### config.mk
export PLATFORM = ihp-sg13g2
export DESIGN_NAME = multiport_regfile
export DESIGN_NICKNAME = d
export VERILOG_FILES = /design/src/rtl/multiport_regfile.sv
export SDC_FILE = /design/constraint.sdc
export NUM_CORES = 2
export LEC_CHECK = 0
export BUFFER_PORTS_ARGS = -buffer_cell sg13g2_buf_2
export CAP_MARGIN = 20
export CORE_ASPECT_RATIO = 0.6
export CORE_UTILIZATION = 50
export CTS_CLUSTER_SIZE = 7
export DETAILED_ROUTE_END_ITERATION = 12
export PLACE_DENSITY = 0.68
export SLEW_MARGIN = 30
export SYNTH_ARGS = -nofsm -noshare
export SYNTH_HDL_FRONTEND = slang
export SYNTH_SLANG_ARGS = --single-unit
### constraint.sdc
create_clock -name clk -period 4.3 [get_ports clk]
set_input_delay 0.645 -clock clk [delete_from_list [all_inputs] [get_ports clk]]
set_output_delay 0.645 -clock clk [all_outputs]
set_load 0.02 [all_outputs]
### src/rtl/multiport_regfile.sv
// Multi-port register file with per-register busy (scoreboard) bits for WAW stall detection.
// Build option: define MULTIPORT_REGFILE_BYPASS_EN to forward same-cycle write data to readers.
module multiport_regfile #(
  parameter int unsigned DATA_W = 32,
  parameter int unsigned DEPTH  = 32,
  parameter int unsigned NUM_RD = 2,
  parameter int unsigned NUM_WR = 2,
  localparam int unsigned AW    = $clog2(DEPTH),
  localparam int unsigned CW    = AW + 1
) (
  input  logic                     clk,
  input  logic                     reset,
  input  logic [NUM_RD*AW-1:0]     rd_addr,
  output logic [NUM_RD*DATA_W-1:0] rd_data,
  output logic [NUM_RD-1:0]        rd_busy,
  input  logic [NUM_WR-1:0]        wr_en,
  input  logic [NUM_WR*AW-1:0]     wr_addr,
  input  logic [NUM_WR*DATA_W-1:0] wr_data,
  input  logic                     rsv_en,
  input  logic [AW-1:0]            rsv_addr,
  output logic                     rsv_ok,
  output logic [CW-1:0]            busy_cnt
);

  logic [DATA_W-1:0] mem_q [DEPTH];
  logic [DATA_W-1:0] mem_d [DEPTH];
  logic [DEPTH-1:0]  busy_q, busy_d;
  logic [CW-1:0]     busy_cnt_q, busy_cnt_d;

  // Writes apply in port order so the higher-index port wins a same-address collision.
  // The reservation is applied last: it keeps the busy bit set over a same-cycle write.
  always_comb begin
    mem_d  = mem_q;
    busy_d = busy_q;
    for (int w = 0; w < NUM_WR; w++) begin
      if (wr_en[w] && (wr_addr[w*AW +: AW] != '0)) begin
        mem_d[wr_addr[w*AW +: AW]]  = wr_data[w*DATA_W +: DATA_W];
        busy_d[wr_addr[w*AW +: AW]] = 1'b0;
      end
    end
    if (rsv_en && (rsv_addr != '0)) begin
      busy_d[rsv_addr] = 1'b1;
    end
    busy_cnt_d = '0;
    for (int j = 0; j < DEPTH; j++) begin
      busy_cnt_d = busy_cnt_d + CW'(busy_d[j]);
    end
  end

  always_ff @(posedge clk or negedge reset) begin
    if (!reset) begin
      for (int k = 0; k < DEPTH; k++) begin
        mem_q[k] <= '0;
      end
      busy_q     <= '0;
      busy_cnt_q <= '0;
    end else begin
      mem_q      <= mem_d;
      busy_q     <= busy_d;
      busy_cnt_q <= busy_cnt_d;
    end
  end

  for (genvar i = 0; i < NUM_RD; i++) begin : g_rd
    logic [AW-1:0]     ra;
    logic [DATA_W-1:0] rdat;
    logic              rb;

    assign ra = rd_addr[i*AW +: AW];

    always_comb begin
      rdat = mem_q[ra];
      rb   = busy_q[ra];
      if (ra == '0) begin
        rdat = '0;
        rb   = 1'b0;
      end
`ifdef MULTIPORT_REGFILE_BYPASS_EN
      else begin
        for (int w = 0; w < NUM_WR; w++) begin
          if (wr_en[w] && (wr_addr[w*AW +: AW] == ra)) begin
            rdat = wr_data[w*DATA_W +: DATA_W];
            rb   = 1'b0;
          end
        end
      end
`endif
      // Gate forwarded data too, so reads are zero for the whole reset window.
      if (!reset) begin
        rdat = '0;
        rb   = 1'b0;
      end
    end

    assign rd_data[i*DATA_W +: DATA_W] = rdat;
    assign rd_busy[i]                  = rb;
  end

  // Judged on pre-edge busy bits: a same-cycle write does not release the stall.
  assign rsv_ok   = reset && rsv_en && ((rsv_addr == '0) || !busy_q[rsv_addr]);
  assign busy_cnt = busy_cnt_q;

endmodule

# Word-level counts from Yosys, hierarchy flattened

Cells that the tools add are included.

Add/subtract/negate cells: 31
$lt $le $gt $ge: 14
Multiplexer cells: 37
Bitwise gates (word level): 9
Reduce and logical (&&, ||, !) cells: 18

Operators by type and width:

| kind                                                        | number |
|---|---|
| bitwise mux 1024 bit                                        | 2 |
| two-way mux 1024 bit                                        | 2 |
| two-way mux 32 bit                                          | 13 |
| binary-select mux 32 bit (select 5 bit)                     | 2 |
| demux 32 bit (select 5 bit)                                 | 2 |
| adder 6 x 1 -> 6 bit                                        | 26 |
| AND 32 bit                                                  | 2 |
| inverter 32 bit                                             | 2 |
| bitwise OR 32 bit                                           | 1 |
| less-than comparator 5 x 6 -> 1 bit (second input constant) | 5 |
| >= comparator 6 bit (second input constant)                 | 4 |
| inverter 5 -> 6 bit                                         | 4 |
| binary-select mux 1 bit (select 5 bit)                      | 3 |
| demux 1 bit (select 5 bit)                                  | 3 |
| >= comparator 5 x 1 -> 1 bit (second input constant)        | 3 |
| logical NOT 5 bit                                           | 3 |
| nonzero test 5 bit                                          | 3 |
| less-than comparator 6 x 1 -> 1 bit (second input constant) | 2 |
| logical AND 1 bit                                           | 10 |
| two-way mux 1 bit                                           | 10 |
| adder 5 x 1 -> 6 bit                                        | 1 |
| adder 4 x 1 -> 5 bit                                        | 1 |
| adder 3 x 1 -> 4 bit                                        | 1 |
| adder 2 x 1 -> 3 bit                                        | 1 |
| other kinds (3)                                             | 3 |

Register bits: 1062
Input port bits: 94
Output and inout bits: 73
Word-level logic and storage cells: 143

# Longest topological paths before layout

Depth in word-level cells: 42
Gate-level depth with buffers: 26
Gate-level depth less buffers: 17

# Least setup slack after synthesis

No wires, ideal clock.

Path type: input to register
Start: input wr_addr[4]
End: register busy_cnt_q[4] (netlist: busy_cnt[4])
Library setup time: 0.118 ns
Arrival time: 3.085 ns
Required time: 4.182 ns
Setup slack: 1.097 ns
Stages: 26
Path buffers: 10
Path through: buf_8 -> nor2_1 -> buf_8 -> nand4_1 -> buf_4 -> and3_1 -> buf_4 -> or2_1 -> buf_4 -> a21o_1 -> buf_4 -> nand4_1 -> buf_2 -> nand4_1 -> a21o_1 -> buf_1 -> xor2_1 -> xor2_1 -> or3_1 -> buf_1 -> and4_1 -> o21ai_1 -> a22oi_1 -> buf_4 -> a221oi_1 -> and3_1

Elaborated cells on any way between the ends: 45
Classes of those cells: add/sub: 31; order compare: 2; mux: 5; bitwise: 4; reduce/logical: 3

RTL lines:

| item                                                                                                      | RTL line | RTL |
|---|---|---|
| start, declared                                                                                           | 17       | `input logic [NUM_WR*AW-1:0] wr_addr,` |
| less-than comparator 5 x 6 -> 1 bit (implied by the code) or >= comparator 5 x 1 -> 1 bit (tied branches) | 38       | `busy_d[wr_addr[w*AW +: AW]] = 1'b0;` |
| logical AND 1 bit (implied by the code)                                                                   | 38       |  |
| two-way mux 1 bit (implied by the code)                                                                   | 38       |  |
| demux 1 bit (select 5 bit)                                                                                | 38       |  |
| inverter 32 bit (no source line)                                                                          | n/a      |  |
| AND 32 bit (no source line)                                                                               | n/a      |  |
| two-way mux 32 bit *                                                                                      | 36       | `if (wr_en[w] && (wr_addr[w*AW +: AW] != '0)) begin` |
| AND 32 bit (no source line)                                                                               | n/a      |  |
| two-way mux 32 bit *                                                                                      | 36       |  |
| bitwise OR 32 bit (no source line)                                                                        | n/a      |  |
| two-way mux 32 bit *                                                                                      | 41       | `if (rsv_en && (rsv_addr != '0)) begin` |
| via busy_d[5]                                                                                             | 27       | `logic [DEPTH-1:0] busy_q, busy_d;` |
| adder 5 x 1 -> 6 bit *                                                                                    | 46       | `busy_cnt_d = busy_cnt_d + CW'(busy_d[j]);` |
| adder 6 x 1 -> 6 bit * (26 in series)                                                                     | 46       |  |
| via busy_cnt_d[4]                                                                                         | 28       | `logic [CW-1:0] busy_cnt_q, busy_cnt_d;` |
| end signal, assigned                                                                                      | 60       | `busy_cnt_q <= busy_cnt_d;` |
| end, declared                                                                                             | 28       |  |

Mark *: on every way through the listed nets, which the timed path passes. The rest lies on a longest branch.

# Final worst setup path

Start: input rd_addr[2]
End: output rd_data[24]

Cells in the longest elaborated chain, start to end: 6
Elaborated cells on any way between the ends: 7
Classes of those cells: mux: 5; bitwise: 1; reduce/logical: 1

Ends and longest elaborated chain:

| item                                                   | RTL line | RTL |
|---|---|---|
| start, declared                                        | 13       | `input logic [NUM_RD*AW-1:0] rd_addr,` |
| inverter 5 -> 6 bit (implied by the code)              | 72       | `rdat = mem_q[ra];` |
| binary-select mux 32 bit (select 5 bit)                | 72       |  |
| two-way mux 32 bit (implied by the code) (2 in series) | 72       |  |
| two-way mux 32 bit *                                   | 74       | `if (ra == '0) begin` |
| two-way mux 32 bit *                                   | 89       | `if (!reset) begin` |
| end, declared                                          | 14       | `output logic [NUM_RD*DATA_W-1:0] rd_data,` |

Every way passes the cells marked *; elsewhere a longest branch is shown, timed or not. The select of a mux whose other input is x is not followed.

==> results.sh <==
export IMPL_post_route_drc_count=0
export IMPL_yosysMostFrequentCell="mux2_1"
export IMPL_slew_viol_final=0
export IMPL_grt_pass1_wl_mm=501
export IMPL_setup_viol=0
export IMPL_setup_tns_ns=0
export IMPL_fp_dieW_um=679
export IMPL_wl_per_cell_um=53.4
export IMPL_cp_slowest_cell="buf_1"
export IMPL_max_stage_delay_ns=0.38
export IMPL_violations="fanout limit"
export IMPL_tap_cells=0
export IMPL_antenna_found_initial=1
export IMPL_synth_cell_types=38
export IMPL_final_area_um2=137000
export IMPL_syn_avg_cell_area_um2=20.3
export IMPL_row_count=101
export IMPL_grt_max_degree=17
export IMPL_drive_gt1_share_pct=6.92
export IMPL_start_util_pct=50.6
export IMPL_drt_pass1_iterations=6
export IMPL_gp_congestion=0.553
export IMPL_post_place_ws_ns=0.536
export IMPL_crit_path_end_kind="primary output"
export IMPL_arrival_ns=2.80
export IMPL_hold_viol=0
export IMPL_synth_area_leaders="dfrbpq_1, mux2_1, mux4_1"
export IMPL_timing_slew_headroom_pct=49.3
export IMPL_num_fill_cells=12300
export IMPL_power_density_nw_per_um2=263
export IMPL_dr_total_vias=53900
export IMPL_grt_use_total_pct=15.6
export IMPL_p_leak_uw=7.86
export IMPL_hold_path_class="reg -> reg"
export IMPL_fin_util_pct=55.6
export IMPL_yosysSeqAreaShare_pct=40.6
export IMPL_drt_iter0_drc=4397
export IMPL_path_clk_slew_ns=0.03
export IMPL_numPortBuffers=166
export IMPL_dieHeight_um=421
export IMPL_worstPathCellList="buf_2 -> buf_2 -> buf_2 -> buf_2 -> buf_1 -> mux4_1 -> mux4_1 -> o21ai_1 -> nor2_1 -> buf_2"
export IMPL_start_kind="primary input"
export IMPL_clock_sinks=1029
export IMPL_ys_ff_latch=1029
export IMPL_dpl_hpwl_mm=270
export IMPL_syn_inst=6116
export IMPL_ctsResizeCount=0
export IMPL_gr_total_overflow=0
export IMPL_path_max_fanout=8
export IMPL_io_pins=167
export IMPL_finalWorstSetupSlack_ns=0.851
export IMPL_synth_top_area_share_pct=40.6
export IMPL_cts_tree="built"
export IMPL_placed_area_um2=127000
export IMPL_die_area_um2=286000
export IMPL_cts_buffers=196
export IMPL_cts_hold_buffers_added=0
export IMPL_synth_top_cells_by_count="mux2_1, dfrbpq_1, buf_1, a21oi_1, mux4_1"
export IMPL_worstMarginPinSlew_ns=1.27
export IMPL_max_clock_path_buffers=4
export IMPL_status="complete, but fails checks"
export IMPL_grt_pass1_vias=55000
export IMPL_worst_hold_slack_ns=0.352
export IMPL_drv_fanout=2
export IMPL_crit_top_cell="buf_2"
export IMPL_postRouteAntennaNets=0
export IMPL_rsz0062_at_grt="false"
export IMPL_fin_nets=6804
export IMPL_clockRootBuffer="buf_16"
export IMPL_syn_to_final_growth_pct=9.93
export IMPL_min_period_ns=3.45
export IMPL_peakVddDrop_v=0.00527
export IMPL_cp_data_required_time_ns=3.65
export IMPL_final_seq_area_um2=50400
export IMPL_multi_input_area_um2=66300
export IMPL_vias_per_cell=8.02
export IMPL_synth_area_leader_cell="dfrbpq_1"
export IMPL_postCtsSetupBuffers=0
export IMPL_syn_area_um2=124000
export IMPL_max_freq_mhz=290
export IMPL_core_um2=246000
export IMPL_cts_max_level=5
export IMPL_cap_violations=0
export IMPL_path_class="in -> out"
export IMPL_ys_flop_type="dfrbpq_1"
export IMPL_syn_nets=6210
export IMPL_period_share_pct=80.2
export IMPL_routed_wl_mm=359
export IMPL_finClkSkew_ns=0.00780
export IMPL_synth_warnings=1
export IMPL_insertion_delay_ns=0.43
worst max-delay path: cells and delay by family:
kind	cells	cell delay, ns
AO/OA/AOI/OAI	1	0.20
buffers and inverters	6	1.30
multiplexers	2	0.55
AND/OR/NAND/NOR	1	0.09
flip-flops by register name, summed over array words and instances (netlist names):
register,flops
busy_q,31
busy_cnt,6
mem_q,992
cell type report:
| class | instances | area share (%) |
|---|---|---|
| Multi-Input combinational cell | 4111 | 48.6 |
| Antenna cell | 2 | 0.00797 |
| Clock buffer | 209 | 6.94 |
| Timing Repair Buffer | 1316 | 7.37 |
| Tie cell | 1 | 0.00531 |
| Inverter | 55 | 0.222 |
| Sequential cell | 1029 | 36.9 |
per-layer routing:
| layer | vias to the layer above | GRT usage [%] | routed length (um) |
|---|---|---|---|
| Metal3 | 2159 | 29.2 | 185000 |
| Metal5 | - | 0.307 | 2800 |
| Metal4 | 157 | 0.571 | 16100 |
| Metal2 | 26800 | 32.6 | 155000 |
| Metal1 | 24700 | - | - |
per-stage QoR:
step,power [uW],cells
6_report,35900,6723
3_5_place_dp,25100,6512
3_3_place_gp,24900,6512
4_1_cts,35600,6721
2_1_floorplan,23200,6116
5_1_grt,36800,6721
cells in the final DEF, fill, tap and decap left out, types with 5 or more instances in the layout:
| master | instances |
|---|---|
| a21o_1 | 13 |
| a21oi_1 | 651 |
| a221oi_1 | 8 |
| a22oi_1 | 51 |
| and2_1 | 241 |
| and3_1 | 8 |
| buf_1 | 1082 |
| buf_16 | 209 |
| buf_2 | 221 |
| buf_4 | 11 |
| dfrbpq_1 | 1029 |
| inv_1 | 53 |
| mux2_1 | 1319 |
| mux4_1 | 601 |
| nand2_1 | 222 |
| nand2_2 | 6 |
| nand2b_1 | 79 |
| nand3_1 | 57 |
| nand4_1 | 11 |
| nor2_1 | 313 |
| nor2_2 | 5 |
| nor2b_1 | 175 |
| nor3_1 | 16 |
| o21ai_1 | 262 |
| or2_1 | 7 |
| or3_1 | 8 |
| xnor2_1 | 29 |
| xor2_1 | 12 |
worst paths after layout:
path                            start           to  slack [ns]  depth (start not counted)
max in group asynchronous       reset    mem_q[55]        1.85                          8
setup reg to reg           busy_q[25]  busy_cnt[4]        1.40                         14
setup / recovery           rd_addr[2]  rd_data[24]        0.85                         10
hold reg to reg            mem_q[378]   mem_q[378]        0.35                          2
min in group asynchronous       reset   mem_q[415]        0.59                          1
hold / removal             mem_q[378]   mem_q[378]        0.35                          2
power breakdown:
group          switching, uW  internal (uW)  total (uW)
registers               1430          16300       17700
logic                   3250           4350        7610
clock network           3490           7070       10600
total                   8170          27700       35900
kinds of logic (layout without fill, tap and decap cells):
family	count (synthesis)	in the layout	share of synthesized area (%)
XOR/XNOR	41	41	0.479
flip-flops	1029	1029	40.6
AND/OR/NAND/NOR	1162	1162	7.83
multiplexers	1920	1920	37.7
buffers and inverters	975	1580	6.06
AO/OA/AOI/OAI	988	988	7.37
other	1	3	0.00584
Power figures use the tool's default switching activity.
